File: src/rtl/sync_polarity_ctrl.sv
// rtl/sync_polarity_ctrl.sv - hsync/vsync polarity detection and correction, optional SYNC_POL_OVERRIDE_EN
// A channel commits an inversion only after LOCK_N consecutive agreeing duty measurements.

module sync_polarity_chan #(
  parameter int CNT_W  = 12,
  parameter int LOCK_N = 4
) (
  input  logic clk,
  input  logic rst_n,
  input  logic tick_i,
  input  logic in_i,
  output logic inv_o,
  output logic locked_o
);

  localparam logic [1:0] ST_WAIT_EDGE = 2'd0;
  localparam logic [1:0] ST_ACQUIRE   = 2'd1;
  localparam logic [1:0] ST_LOCKED    = 2'd2;
  localparam logic [1:0] ST_NOSIG     = 2'd3;

  localparam logic [CNT_W-1:0] CNT_MAX  = '1;
  localparam logic [CNT_W-1:0] CNT_ONE  = CNT_W'(1);
  localparam logic [3:0]       LOCK_N_C = 4'(LOCK_N);

  logic [1:0]       state_q, state_d;
  logic             s_q, s_d;
  logic [CNT_W-1:0] hi_q, hi_d, lo_q, lo_d;
  logic             cand_q, cand_d;
  logic [3:0]       match_q, match_d;
  logic             inv_q, inv_d;

  logic             rise, dec;
  logic [3:0]       match_inc;
  logic [CNT_W-1:0] hi_inc, lo_inc;

  always_comb begin
    state_d = state_q;
    s_d     = s_q;
    hi_d    = hi_q;
    lo_d    = lo_q;
    cand_d  = cand_q;
    match_d = match_q;
    inv_d   = inv_q;

    rise      = tick_i & in_i & ~s_q;
    dec       = (hi_q > lo_q);
    match_inc = (dec == cand_q) ? (match_q + 4'd1) : 4'd1;
    hi_inc    = (hi_q == CNT_MAX) ? CNT_MAX : (hi_q + CNT_ONE);
    lo_inc    = (lo_q == CNT_MAX) ? CNT_MAX : (lo_q + CNT_ONE);

    if (tick_i) begin
      s_d = in_i;
      if (rise) begin
        // The edge sample is the first high sample of the new period.
        hi_d = CNT_ONE;
        lo_d = '0;
        case (state_q)
          ST_ACQUIRE: begin
            cand_d  = dec;
            match_d = match_inc;
            if (match_inc >= LOCK_N_C) begin
              state_d = ST_LOCKED;
              inv_d   = dec;
            end
          end
          ST_LOCKED: begin
            if (dec != inv_q) begin
              state_d = ST_ACQUIRE;
              cand_d  = dec;
              match_d = 4'd1;
            end
          end
          default: begin
            state_d = ST_ACQUIRE;
            match_d = '0;
          end
        endcase
      end else if (state_q != ST_NOSIG) begin
        if (in_i) begin
          hi_d = hi_inc;
        end else begin
          lo_d = lo_inc;
        end
        if ((hi_d == CNT_MAX) || (lo_d == CNT_MAX)) begin
          state_d = ST_NOSIG;
        end
      end
    end
  end

  always_ff @(posedge clk or negedge rst_n) begin
    if (!rst_n) begin
      state_q <= ST_WAIT_EDGE;
      s_q     <= 1'b0;
      hi_q    <= '0;
      lo_q    <= '0;
      cand_q  <= 1'b0;
      match_q <= '0;
      inv_q   <= 1'b0;
    end else begin
      state_q <= state_d;
      s_q     <= s_d;
      hi_q    <= hi_d;
      lo_q    <= lo_d;
      cand_q  <= cand_d;
      match_q <= match_d;
      inv_q   <= inv_d;
    end
  end

  assign inv_o    = inv_q;
  assign locked_o = (state_q == ST_LOCKED);

endmodule

module sync_polarity_ctrl #(
  parameter int H_CNT_W = 12,
  parameter int V_CNT_W = 11,
  parameter int LOCK_N  = 4
) (
  input  logic clk,
  input  logic rst_n,
`ifdef SYNC_POL_OVERRIDE_EN
  input  logic ovr_en,
  input  logic ovr_h,
  input  logic ovr_v,
`endif
  input  logic hs_in,
  input  logic vs_in,
  output logic hs_out,
  output logic vs_out,
  output logic inv_h,
  output logic inv_v,
  output logic locked_h,
  output logic locked_v,
  output logic locked
);

  logic hs_prev_q;
  logic v_tick;
  logic inv_h_c, inv_v_c, locked_h_c, locked_v_c;
  logic hs_out_q, vs_out_q;

  // The V channel counts lines, so it advances once per raw hsync rising edge.
  assign v_tick = hs_in & ~hs_prev_q;

  sync_polarity_chan #(.CNT_W(H_CNT_W), .LOCK_N(LOCK_N)) u_chan_h (
    .clk      (clk),
    .rst_n    (rst_n),
    .tick_i   (1'b1),
    .in_i     (hs_in),
    .inv_o    (inv_h_c),
    .locked_o (locked_h_c)
  );

  sync_polarity_chan #(.CNT_W(V_CNT_W), .LOCK_N(LOCK_N)) u_chan_v (
    .clk      (clk),
    .rst_n    (rst_n),
    .tick_i   (v_tick),
    .in_i     (vs_in),
    .inv_o    (inv_v_c),
    .locked_o (locked_v_c)
  );

`ifdef SYNC_POL_OVERRIDE_EN
  logic ovr_en_q, ovr_h_q, ovr_v_q;

  always_ff @(posedge clk or negedge rst_n) begin
    if (!rst_n) begin
      ovr_en_q <= 1'b0;
      ovr_h_q  <= 1'b0;
      ovr_v_q  <= 1'b0;
    end else begin
      ovr_en_q <= ovr_en;
      ovr_h_q  <= ovr_h;
      ovr_v_q  <= ovr_v;
    end
  end

  assign inv_h    = ovr_en_q ? ovr_h_q : inv_h_c;
  assign inv_v    = ovr_en_q ? ovr_v_q : inv_v_c;
  assign locked_h = ovr_en_q | locked_h_c;
  assign locked_v = ovr_en_q | locked_v_c;
`else
  assign inv_h    = inv_h_c;
  assign inv_v    = inv_v_c;
  assign locked_h = locked_h_c;
  assign locked_v = locked_v_c;
`endif

  always_ff @(posedge clk or negedge rst_n) begin
    if (!rst_n) begin
      hs_prev_q <= 1'b0;
      hs_out_q  <= 1'b0;
      vs_out_q  <= 1'b0;
    end else begin
      hs_prev_q <= hs_in;
      hs_out_q  <= hs_in ^ inv_h;
      vs_out_q  <= vs_in ^ inv_v;
    end
  end

  assign hs_out = hs_out_q;
  assign vs_out = vs_out_q;
  assign locked = locked_h & locked_v;

endmodule

File: config.mk
export PLATFORM = ihp-sg13g2
export DESIGN_NAME = sync_polarity_ctrl
export DESIGN_NICKNAME = d
export VERILOG_FILES = /design/src/rtl/sync_polarity_ctrl.sv
export SDC_FILE = /design/constraint.sdc
export NUM_CORES = 1
export LEC_CHECK = 0
export ABC_AREA = 1
export BUFFER_PORTS_ARGS = -buffer_cell sg13g2_buf_1
export CAP_MARGIN = 20
export CORE_ASPECT_RATIO = 0.6
export CORE_MARGIN = 20
export CORE_UTILIZATION = 50
export DETAILED_ROUTE_END_ITERATION = 16
export GPL_TIMING_DRIVEN = 0
export MAX_ROUTING_LAYER = Metal4
export PLACE_DENSITY = 0.78
export SLEW_MARGIN = 10
export SYNTH_ARGS = -nofsm -noshare
export SYNTH_HDL_FRONTEND = slang
export SYNTH_SLANG_ARGS = --single-unit
File: constraint.sdc
create_clock -name clk -period 1.9 [get_ports clk]
set_input_delay 0.095 -clock clk [delete_from_list [all_inputs] [get_ports clk]]
set_output_delay 0.095 -clock clk [all_outputs]
set_load 0.02 [all_outputs]
-- After elaboration in Yosys (flattened, before gate mapping)
Index checks and enable logic that the tools add are counted.
- flip-flop bits (word level): 66
- output and inout port bits: 7
- word-level logic and storage cells: 123
- $add $sub $neg: 6
- magnitude comparators: 4
- eq/ne operators: 24
- mux-type cells: 48
- bitwise operators: 8
- reduce and logical (&&, ||, !) cells: 17
- operators with widths (kind ; number):
    two-way mux 11 bit ; 14
    two-way mux 12 bit ; 12
    == test 12 bit (second input constant) ; 4
    == test 11 bit (second input constant) ; 4
    adder 12 x 1 -> 12 bit (second input constant) ; 2
    adder 11 x 1 -> 11 bit (second input constant) ; 2
    two-way mux 2 bit ; 10
    two-way mux 4 bit ; 4
    one-hot mux 4 bit (2 select lines) ; 2
    > comparator 12 bit ; 1
    inequality test 3 bit (second input constant) ; 4
    AND reduction 4 bit ; 3
    nonzero test 2 bit ; 6
    > comparator 11 bit ; 1
    AND reduction 3 bit ; 3
    adder 4 x 1 -> 4 bit (second input constant) ; 2
    greater-or-equal comparator 4 x 3 -> 1 bit (second input constant) ; 2
    one-hot mux 2 bit (2 select lines) ; 2
    AND reduction 5 bit ; 1
    AND 1 bit ; 4
    == test 2 x 1 -> 1 bit (second input constant) ; 2
    == test 2 bit (second input constant) ; 2
    inequality test 2 x 1 -> 1 bit (second input constant) ; 2
    inequality test 2 bit (second input constant) ; 2
    other kinds (8) ; 16

-- Depth between registers and ports, before layout
Gate-level depths: netlist of the first run.
- depth in word-level cells: 11
- mapped depth: 18
- mapped depth without buffers: 18

-- Cells and area by module
A second synthesis of the first run with hierarchy kept.
- cells, all modules: 644
- area, all modules: 7999.2 µm²
- by module, submodules not included (module ; instances ; cells each ; area an instance (µm²) ; seq. area each (µm²)):
    sync_polarity_chan at u_chan_h ; 1 ; 345 ; 4116.8 ; 1616.6
    sync_polarity_chan at u_chan_v ; 1 ; 290 ; 3677.4 ; 1518.7
    sync_polarity_ctrl ; 1 ; 9 ; 205.0 ; 147.0

-- Worst setup path after synthesis of the first run
Ideal clock, no wire load.
- kind: register to register
- start point: register u_chan_v.hi_q[1]
- end point: register u_chan_v.state_q[0]
- library setup time: 0.119 ns
- data arrival time: 1.299 ns
- data required time: 1.781 ns
- path slack: 0.482 ns
- stages on the path, launching flop included: 18
- buffers on the path: 0
- period minus slack after synthesis: 1.418 ns
- path through: dfrbpq_1 > inv_1 > nor2_2 > inv_2 > nor2_2 > nand3_1 > nor2_1 > nand2_1 > nand2_2 > nand2_1 > nor2_1 > nand2_1 > nor2_1 > nor2_1 > nand2_2 > nand2_2 > nand2_1 > nand2_1
- longest elaborated chain between the ends: 10
- elaborated cells between the ends (all ways): 18
- RTL lines (item ; line ; text):
    start, declared ; 27 ; logic [CNT_W-1:0] hi_q, hi_d, lo_q, lo_d;
    start signal, assigned ; 103 ; hi_q <= hi_d;
    adder 11 x 1 -> 11 bit / == test 11 bit (equally long branches) ; 48 ; hi_inc = (hi_q == CNT_MAX) ? CNT_MAX : (hi_q + CNT_ONE);
    two-way mux 11 bit ; 48 ;
    two-way mux 11 bit ; 79 ; if (in_i) begin
    two-way mux 11 bit ; 78 ; end else if (state_q != ST_NOSIG) begin
    two-way mux 11 bit ; 53 ; if (rise) begin
    two-way mux 11 bit ; 51 ; if (tick_i) begin
    == test 11 bit ; 84 ; if ((hi_d == CNT_MAX) || (lo_d == CNT_MAX)) begin
    logical OR 1 bit ; 84 ;
    nonzero test 2 bit (no line) ; -- ;
    AND reduction 5 bit (no line) (*) ; -- ;
    end signal, assigned ; 101 ; state_q <= state_d;
    end, declared ; 25 ; logic [1:0] state_q, state_d;
Mark *: on every way between the ends. The rest lies on a longest branch, timed or not. The select of a mux whose other input is x is not followed.
A chain may end at the register's enable or synchronous reset.

-- Worst setup path after layout of the first run
- start point: input port vs_in
- end point: register u_chan_v.state_q[1]
- longest elaborated chain between the ends: 8
- elaborated cells between the ends (all ways): 19
- RTL lines (item ; line ; text):
    start, declared ; 129 ; input logic vs_in,
    two-way mux 11 bit ; 79 ;
    two-way mux 11 bit ; 78 ;
    two-way mux 11 bit ; 53 ;
    two-way mux 11 bit ; 51 ;
    == test 11 bit ; 84 ;
    logical OR 1 bit ; 84 ;
    nonzero test 2 bit (no line) ; -- ;
    AND reduction 5 bit (no line) ; -- ;
Parallel ways exist; a longest one is shown, timed or not. The select of a mux whose other input is x is not followed.

==> results of run 1 <==
metal layers:
metal,vias up,share of wire,global-route usage
Metal1,2299,-,-
Metal2,2078,0.44,0.168
Metal3,178,0.52,0.152
Metal4,0,0.044,0.00110
Metal5,-,0,-
area by class of cell:
type,count,area share
flip-flops and latches,66,0.348
repair buffers,45,0.0371
clock inverters,14,0.00819
multi-input cells,491,0.461
plain buffers,12,0.0123
inverters,89,0.0532
clock buffers,17,0.0805
power groups by stage:
stage | Clock, W | Sequential, W | Combinational, W
6_report | 0.00181 | 0.00260 | 0.00161
5_1_grt | 0.00188 | 0.00263 | 0.00177
4_1_cts | 0.00183 | 0.00260 | 0.00151
3_5_place_dp | 0 | 0.00262 | 0.00149
3_3_place_gp | 0 | 0.00261 | 0.00141
2_1_floorplan | 0 | 0.00256 | 0.00109
Yosys cell counts:
master      n  area, um2
nand2_1   169       1230
inv_1      86        468
nor2_1     83        602
o21ai_1    76        689
dfrbpq_1   66       3230
nand3_1    33        299
a21oi_1    30        272
xnor2_1    19        276
nand2b_1   14        127
nor3_1     10       90.7
a21o_1      8        102
buf_1       8       58.1
nor2b_1     8       72.6
nor2_2      7       76.2
a22oi_1     6       65.1
nand2_2     6       65.3
xor2_1      6       87.1
nand3b_1    4       50.8
nor4_1      4       43.5
nand4_1     3       32.7
and2_1      2       18.1
buf_2       2       18.1
inv_2       2       14.5
nor3_2      2       32.7
and3_1      1       12.7
buf_4       1       14.5
buf_8       1       23.6
inv_4       1       10.9
kinds of logic (layout without fill, tap and decap cells):
family,after synthesis,in the layout
buffers and inverters,101,177
AND/OR/NAND/NOR,346,346
flip-flops,66,66
AO/OA/AOI/OAI,120,120
XOR/XNOR,25,25
repair_timing:
action,CTS,global route
hold endpoints to repair,1,0
pin swaps,1,10
hold buffers,1,0
setup buffers,1,17
gates resized for setup,2,10
endpoints found under the setup margin,8,14
sequential cells by signal, indices dropped and copies added (netlist names), 2 cells and up:
name              flops
u_chan_h.state_q      2
u_chan_v.hi_q        11
u_chan_v.state_q      2
u_chan_v.match_q      4
u_chan_v.lo_q        11
u_chan_h.match_q      4
u_chan_h.lo_q        12
u_chan_h.hi_q        12
through the flow:
stage | total power (W) | std cells
final | 0.00602 | 734
after global routing | 0.00628 | 734
after CTS | 0.00594 | 717
after detailed placement | 0.00411 | 684
after global placement | 0.00401 | 667
after floorplan | 0.00366 | 658
worst max-delay path, cell delays in order:
cell and delay (ps):
dlygate4sd3_1 390, buf_8 110, nand2_2 90, nor2_2 70, inv_2 40, nor2_2 110, nand3_1 230, nor3_2 230
a21oi_1 100, nor2_1 110, nand2_1 80, nor2_1 80, nor2_1 50, nand2_2 50, nand2_2 60, nand2_1 40
nand2_1 50
worst max-delay path by stage:
stage / start / end / slack [ps] / depth (start not counted)
5_1_grt: u_chan_h.hi_q[11] / u_chan_h.state_q[0] / -8 / 17
3_3_place_gp: rst_n / u_chan_h.hi_q[6] / -60 / 1
2_1_floorplan: u_chan_v.hi_q[1] / u_chan_v.state_q[0] / 480 / 17
4_1_cts: vs_in / u_chan_v.state_q[1] / 30 / 16
3_5_place_dp: hs_in / u_chan_v.hi_q[2] / -330 / 14
6_report: vs_in / u_chan_v.state_q[1] / 70 / 17
placed cells by master, fill, tap and decap left out, drive strengths merged:
cell and count:
nand3 33, and2 2, nor2 90, nor4 4, xor2 6, o21ai 76, a22oi 6, nand2b 14
dlygate4sd3 1, nor2b 8, dfrbpq 66, xnor2 19, nor3 12, and3 1, nand3b 4, a21o 8
nand2 175, nand4 3, a21oi 30, buf 73, inv 103
==> flow_summary_export.csv, run 1 <==
group,metric,value,unit
finish,syn_to_final_growth,15.1,%
floorplan,rows,25,
power,swShare,0.301,
min_path,holdCritStartpoint,"hs_in",
power,switchingPower,0.00181,W
timing,fin_crit_sh,0.965,
cts,cts-root-buf,"buf_8",
timing,max_clock_freq,545,MHz
critical_path,rr_endpoint,"u_chan_v.state_q[1]",
finish,antenna_cells,0,
status,status,"complete, but fails checks",
routing,routed-wl-metal3,8.80,mm
placed_design,dp_hpwl,13.0,mm
timing,slew_viol_final,0,
routing,antenna_left,0,
critical_path,endpoint_kind,"flop",
critical_path,path_class,"primary input to flop",
timing,layout_setup_ws,66.6,ps
yosys,yosys.area_share.simple,0.340,
timing,finClkSkew,5.28,ps
timing,finalSetupTns,0,ps
floorplan,die_h,138,um
cts,clk_latency,290,ps
timing,hold_viol,0,
critical_path,cp_max_fo,6,
finish,layout.nets,726,
yosys,synth-compound-area-share,0.140,
yosys,synth_area,0.00808,mm2
yosys,ys_ff_latch,66,
power,seqPwrFrac,0.433,
critical_path,critPathArrivalTime,2000,ps
power,p_int,0.00421,W
grt,grt_overflow,0,
cts,cts_htree_levels,4,
floorplan,die-area,0.0283,mm2
grt,grt_first_pass_wirelength,26.7,mm
power,p_leak,442,nW
finish,final_util,0.602,
yosys,synth_nets,662,
grt,grt_pass1_vias,4436,
power,p_comb_frac,0.268,
floorplan,die_x,204,um
routing,via_per_inst,6.21,
placed_design,dp_slack,-328,ps
job,maxCapViolCount,0,
yosys,synth_cell_type_count,28,
routing,num_vias,4555,
cts,cts_tree,"done",
timing,setup_viol,0,
timing,relSlewSlack,0.834,
min_path,whs_endpoint,"u_chan_h.s_q",
floorplan,start_util,0.523,
finish,fillers,803,
power,power_density,647,mW/mm2
yosys,synth_xor_area_frac,0.0449,
timing,hold_ws,39.9,ps
timing,drv_fanout,1,
timing,tightest_slew,416,ps
placed_design,port_buffers,9,
placed_design,placed_area,0.00827,mm2
cts,cts.sinks,66,
cts,cts.clk_slew.worst_paths,30,ps
status,failed_checks,"fanout limit",
yosys,synth_comb_area_leader,"simple AND/OR/NAND/NOR gates",
routing,drc,0,
min_path,whs_path_depth,1,
power,ir_drop,9.28,mV
cts,clockBufferDepth,2,
power,clkPwrFrac,0.300,
grt,grt_max_degree,17,
finish,seq_area,0.00323,mm2
grt,antenna_found_initial,0,
routing,firstDrtPassIters,5,
yosys,synthMuxAreaShare,0,
critical_path,worstRegToRegCells,15,
yosys,seq_area_frac_synth,0.400,
floorplan,core_region_area,0.0155,mm2
cts,numCtsBuffers,17,
critical_path,required,2070,ps
critical_path,startpoint_type,"primary input",
yosys,syn_avg_cell_area,12.3,um2
floorplan,ios,11,
min_path,hp-class,"primary input to flop",
yosys,syn_inst,658,
routing,metal2_length,7.38,mm
finish,drive_above_1_share,0.0708,
routing,drtIter0Drc,355,
routing,wl_metal4,749,um
critical_path,reg2reg_slack,90,ps
routing,wl,16.9,mm
routing,drt-wirelength-per-cell,23.1,um
yosys,yosys_warnings,1,
finish,multi_input_area,0.00429,mm2
critical_path,r2r-start,"u_chan_v.hi_q[0]",
finish,final_area,0.00930,mm2
floorplan,taps,0,
grt,grt.total_usage,0.111,
timing,layout_min_cycle_time,1830,ps
placed_design,place_congestion,0.627,
(Power assumes the default switching activity.)
==> run 2: changes to the inputs <==
- BUFFER_PORTS_ARGS: -buffer_cell sg13g2_buf_1 -> default
- DONT_BUFFER_PORTS: default -> 1
==> flow_summary_export.csv, run 2 (synthesis results as in run 1) <==
group,metric,value,unit
routing,drt-wirelength-per-cell,23.5,um
cts,cts_tree,"done",
finish,fillers,807,
critical_path,worstRegToRegCells,16,
placed_design,dp_hpwl,12.2,mm
critical_path,path_class,"primary input to flop",
power,p_leak,447,nW
power,clkPwrFrac,0.302,
cts,cts.sinks,66,
routing,wl,16.8,mm
placed_design,place_congestion,0.564,
job,maxCapViolCount,0,
floorplan,die-area,0.0283,mm2
floorplan,rows,25,
cts,clockBufferDepth,2,
grt,grt.total_usage,0.109,
timing,tightest_slew,425,ps
timing,drv_fanout,2,
critical_path,path_cells,"dlygate4sd3_1 > buf_8 > nor2_2 > nand2_2 > nor3_2 > buf_1 > nand2_1 > nor2_1 > nand2_2 > o21ai_1 > nand3_1 > nor2_2 > nor2_1 > nand2_2 > nand2_2 > nand2_1 > nand2_1",
timing,relSlewSlack,0.830,
critical_path,slowest_stage,"dlygate4sd3_1",
power,seqPwrFrac,0.438,
floorplan,start_util,0.523,
min_path,whs_path_depth,4,
min_path,whs_endpoint,"u_chan_h.hi_q[0]",
cts,cts-root-buf,"buf_8",
grt,grt_max_degree,67,
routing,antenna_left,0,
floorplan,core_region_area,0.0155,mm2
timing,slew_viol_final,0,
min_path,holdCritStartpoint,"hs_in",
finish,top_regs,"u_chan_h.hi_q: 12 flops, u_chan_h.lo_q: 12 flops",
power,p_int,0.00419,W
critical_path,r2r-start,"u_chan_v.lo_q[0]",
power,p_comb_frac,0.260,
timing,hold_viol,0,
timing,layout_min_cycle_time,1830,ps
critical_path,required,2070,ps
timing,finClkSkew,7.56,ps
critical_path,cp_max_fo,6,
grt,grt_overflow,0,
grt,antenna_found_initial,0,
status,failed_checks,"fanout limit",
critical_path,cp_top_family,"simple AND/OR/NAND/NOR gates",
finish,most-common-layout-cells,"nand2_1 (161), inv_1 (99), nor2_1 (79)",
timing,finalSetupTns,0,ps
critical_path,reg2reg_slack,70,ps
cts,cts.clk_slew.worst_paths,30,ps
routing,firstDrtPassIters,4,
grt,grt_pass1_vias,4421,
cts,numCtsBuffers,17,
routing,drc,0,
floorplan,ios,11,
critical_path,critPathArrivalTime,2000,ps
power,swShare,0.302,
critical_path,startpoint_type,"primary input",
placed_design,port_buffers,0,
finish,drive_above_1_share,0.0842,
floorplan,die_h,138,um
critical_path,cp_num_buf_inv,3,
power,power_density,651,mW/mm2
timing,max_clock_freq,545,MHz
critical_path,rr_endpoint,"u_chan_v.state_q[1]",
finish,final_util,0.597,
status,status,"complete, but fails checks",
floorplan,die_x,204,um
grt,grt_first_pass_wirelength,26.4,mm
power,switchingPower,0.00182,W
timing,hold_ws,44.9,ps
critical_path,endpoint_kind,"flop",
timing,setup_viol,0,
finish,layout_commonest_cell,"nand2_1",
floorplan,taps,0,
routing,via_per_inst,6.28,
finish,layout.nets,705,
cts,cts_htree_levels,4,
finish,antenna_cells,0,
critical_path,slowest_delay,380,ps
finish,syn_to_final_growth,14.3,%
routing,num_vias,4478,
power,ir_drop,9.62,mV
critical_path,cp_common_cell,"nand2_2",
timing,fin_crit_sh,0.965,
cts,clk_latency,300,ps
routing,drtIter0Drc,324,
min_path,hp-class,"primary input to flop",
run 2: cell count changes in the layout (fill, tap and decap cells not counted):
cell	before	now
buf_2	3	4
nand2b_2	1	0
buf_1	50	25
buf_8	2	3
a21oi_1	30	29
a21oi_2	0	1
buf_16	16	17
nand2b_1	13	14
dlygate4sd3_1	1	2
nand2_1	166	161
nand2_2	9	14
run 2: final cells by class:
type                            count  area, um2  area share
Multi-Input combinational cell    491       4310       0.467
Clock buffer                       17        749      0.0811
Clock inverter                     14       76.2     0.00825
Inverter                           89        495      0.0536
Buffer                             12        114      0.0124
Sequential cell                    66       3230       0.350
Timing Repair Buffer               24        258      0.0279
run 2: per-layer routing:
metal,vias up,routed length (um),global-route usage
Metal5,-,0,-
Metal4,0,837,0.000313
Metal3,184,8690,0.151
Metal2,2050,7250,0.165
Metal1,2244,-,-
run 2: timing repair:
| item | 4_1_cts | 5_1_grt |
|---|---|---|
| setup buffers | 0 | 15 |
| pin swaps | 0 | 9 |
| resized for setup | 3 | 15 |
| hold buffers | 2 | 1 |
| endpoints found under the hold margin | 69 | 66 |
| endpoints found under the setup margin | 9 | 15 |
run 2: power groups by stage:
stage	Sequential (W)	Clock, W	Combinational (W)
CTS	0.00263	0.00183	0.00145
global placement	0.00263	0	0.00134
detailed placement	0.00265	0	0.00142
floorplan	0.00256	0	0.00109
finish	0.00263	0.00182	0.00156
global route	0.00266	0.00189	0.00172
run 2: per-stage QoR:
step	instances	total power (W)	instance area [um2]	setup slack, ps
6_report	713	0.00601	9240	65.9
5_1_grt	713	0.00628	9240	-59.8
4_1_cts	697	0.00591	8990	30.1
3_5_place_dp	664	0.00407	8130	-119
3_3_place_gp	658	0.00396	8080	104
2_1_floorplan	658	0.00366	8080	482
run 2: worst min-delay path, stage by stage:
cell and delay [ps]:
nor2_1 60, a21oi_1 50, inv_1 40, a22oi_1 50
run 2: worst max-delay path by stage:
stage	startpoint	slack (ps)	cells past startpoint	to
floorplan	u_chan_v.hi_q[1]	480	17	u_chan_v.state_q[0]
global placement	u_chan_v.lo_q[0]	100	15	u_chan_v.state_q[1]
detailed placement	u_chan_h.s_q	-120	12	u_chan_v.lo_q[7]
CTS	u_chan_h.s_q	30	12	u_chan_v.lo_q[7]
global route	u_chan_h.hi_q[10]	-60	13	u_chan_h.state_q[0]
finish	vs_in	70	17	u_chan_v.state_q[1]
==> run 3: changes to the inputs <==
==> constraint.sdc (replaced) <==
create_clock -name clk -period 1.8 [get_ports clk]
set_input_delay 0.09 -clock clk [delete_from_list [all_inputs] [get_ports clk]]
set_output_delay 0.09 -clock clk [all_outputs]
set_load 0.01 [all_outputs]
==> flow_summary_export.csv, run 3 (synthesis results as in run 1) <==
group,metric,value,unit
floorplan,die_h,138,um
placed_design,dp_hpwl,12.2,mm
cts,numCtsBuffers,17,
critical_path,cp_max_fo,6,
grt,grt_max_degree,67,
timing,finClkSkew,8.37,ps
placed_design,dp_slack,-219,ps
cts,clockBufferDepth,2,
floorplan,taps,0,
grt,antenna_found_initial,0,
power,finalPower,0.00640,W
cts,cts_tree,"done",
critical_path,slowest_stage,"nor3_2",
placed_design,place_congestion,0.564,
critical_path,r2r-start,"u_chan_v.lo_q[0]",
floorplan,die_x,204,um
timing,hold_viol,0,
timing,rsz0062_at_grt,"yes",
timing,relSlewSlack,0.769,
status,failed_checks,"fanout limit",
critical_path,path_cells,"inv_2 > nor2_2 > nand2_2 > nor3_2 > nand2_1 > nor2_1 > nand2_1 > o21ai_1 > nand3_1 > nor2_2 > nor2_2 > nand2_2 > nand2_2 > nand2_1 > nand2_1",
critical_path,cp_num_buf_inv,1,
cts,cts.clk_slew.worst_paths,30,ps
power,ir_drop,13.5,mV
critical_path,path_class,"flop to flop",
floorplan,rows,25,
floorplan,core_region_area,0.0155,mm2
finish,most-common-layout-cells,"nand2_1 (159), inv_1 (94), o21ai_1 (76)",
cts,cts-root-buf,"buf_8",
critical_path,cp_common_cell,"nand2_1",
finish,fillers,791,
finish,top_regs,"u_chan_h.hi_q: 12 flops, u_chan_h.lo_q: 12 flops",
timing,hold_ws,23.3,ps
finish,antenna_cells,0,
timing,finalSetupTns,0,ps
grt,grt_pass1_vias,4475,
floorplan,ios,11,
cts,cts_htree_levels,4,
finish,layout_commonest_cell,"nand2_1",
timing,layout_setup_ws,85.6,ps
routing,num_vias,4645,
routing,antenna_left,0,
critical_path,cp_top_family,"simple AND/OR/NAND/NOR gates",
power,p_leak,438,nW
critical_path,startpoint_type,"flop",
critical_path,required,1970,ps
grt,grt_overflow,0,
floorplan,start_util,0.523,
timing,slew_viol_final,0,
critical_path,slowest_delay,200,ps
cts,clk_latency,300,ps
timing,fin_crit_sh,0.952,
critical_path,reg2reg_slack,90,ps
critical_path,critPathArrivalTime,1880,ps
timing,drv_fanout,3,
finish,drive_above_1_share,0.112,
placed_design,port_buffers,0,
floorplan,die-area,0.0283,mm2
grt,grt.total_usage,0.110,
finish,multi_input_area,0.00433,mm2
routing,wl,17.3,mm
finish,layout.nets,726,
routing,drtIter0Drc,350,
timing,max_clock_freq,583,MHz
job,maxCapViolCount,0,
grt,grt_first_pass_wirelength,26.6,mm
cts,cts.sinks,66,
finish,syn_to_final_growth,16.8,%
status,status,"complete, but fails checks",
timing,layout_min_cycle_time,1710,ps
finish,seq_area,0.00324,mm2
critical_path,endpoint_kind,"flop",
timing,setup_viol,0,
routing,drt-wirelength-per-cell,23.6,um
timing,tightest_slew,578,ps
critical_path,worstRegToRegCells,15,
min_path,hp-class,"primary input to async pin",
routing,drc,0,
power,power_density,678,mW/mm2
routing,firstDrtPassIters,4,
routing,via_per_inst,6.33,
critical_path,rr_endpoint,"u_chan_v.state_q[1]",
-- run 3: changes by cell type in the layout (fill, tap and decap cells not counted), sizes merged --
| cell | delta |
|---|---|
| buf | +20 |
| dlygate4sd3 | +1 |
-- run 3: area by class of cell --
class / instances / share of cell area
repair buffers: 47 / 0.0459
multi-input cells: 491 / 0.459
clock buffers: 17 / 0.0794
plain buffers: 10 / 0.0106
clock inverters: 14 / 0.00807
inverters: 89 / 0.0534
flip-flops and latches: 66 / 0.343
-- run 3: timing repair --
item / in CTS / in global routing
setup buffers: 9 / 28
hold endpoints to repair: 69 / 22
resized for setup: 5 / 34
pin swaps: 4 / 20
setup endpoints to repair: 12 / 17
hold buffers: 2 / 2
-- run 3: worst register-to-register path, stage by stage, from the launching register on --
cell	delay, ps
dfrbpq_2	190
inv_2	30
nor2_2	90
nand2_2	100
nor3_2	200
nand2_1	120
nor2_1	90
nand2_1	150
o21ai_1	90
nand3_1	120
nor2_2	120
nor2_2	60
nand2_2	50
nand2_2	70
nand2_1	50
nand2_1	60
-- run 3: per-stage QoR --
stage / instances / instance area [um2] / util
2_1_floorplan: 658 / 8080 / -
3_3_place_gp: 658 / 8080 / 0.523
3_5_place_dp: 664 / 8130 / 0.525
4_1_cts: 706 / 9070 / 0.587
5_1_grt: 734 / 9440 / 0.610
6_report: 734 / 9440 / 0.610
-- run 3: worst max-delay path by stage --
stage,startpoint,end,slack [ps],depth (start not counted)
final,u_chan_v.lo_q[0],u_chan_v.state_q[1],90,15
after global placement,u_chan_v.lo_q[0],u_chan_v.state_q[1],4,15
after global routing,u_chan_h.hi_q[10],u_chan_h.state_q[0],-90,13
after detailed placement,u_chan_h.s_q,u_chan_v.lo_q[7],-220,12
after CTS,u_chan_v.lo_q[0],u_chan_v.state_q[1],4,15
after floorplan,u_chan_v.hi_q[1],u_chan_v.state_q[0],380,17
-- run 3: report_power, final --
part,internal [W],total (W),switching [W]
sequential,0.00252,0.00277,0.000244
combinational,0.000598,0.00172,0.00112
clock,0.00135,0.00192,0.000565
total,0.00447,0.00640,0.00193
-- run 3: routing by layer --
metal   up-vias  global-route usage  wire length (um)  part of all wire
Metal5        -                   -                 0                 0
Metal4        0            0.000313              1010             0.058
Metal3      241               0.149              8790              0.51
Metal2     2115               0.170              7540              0.43
Metal1     2289                   -                 -                 -
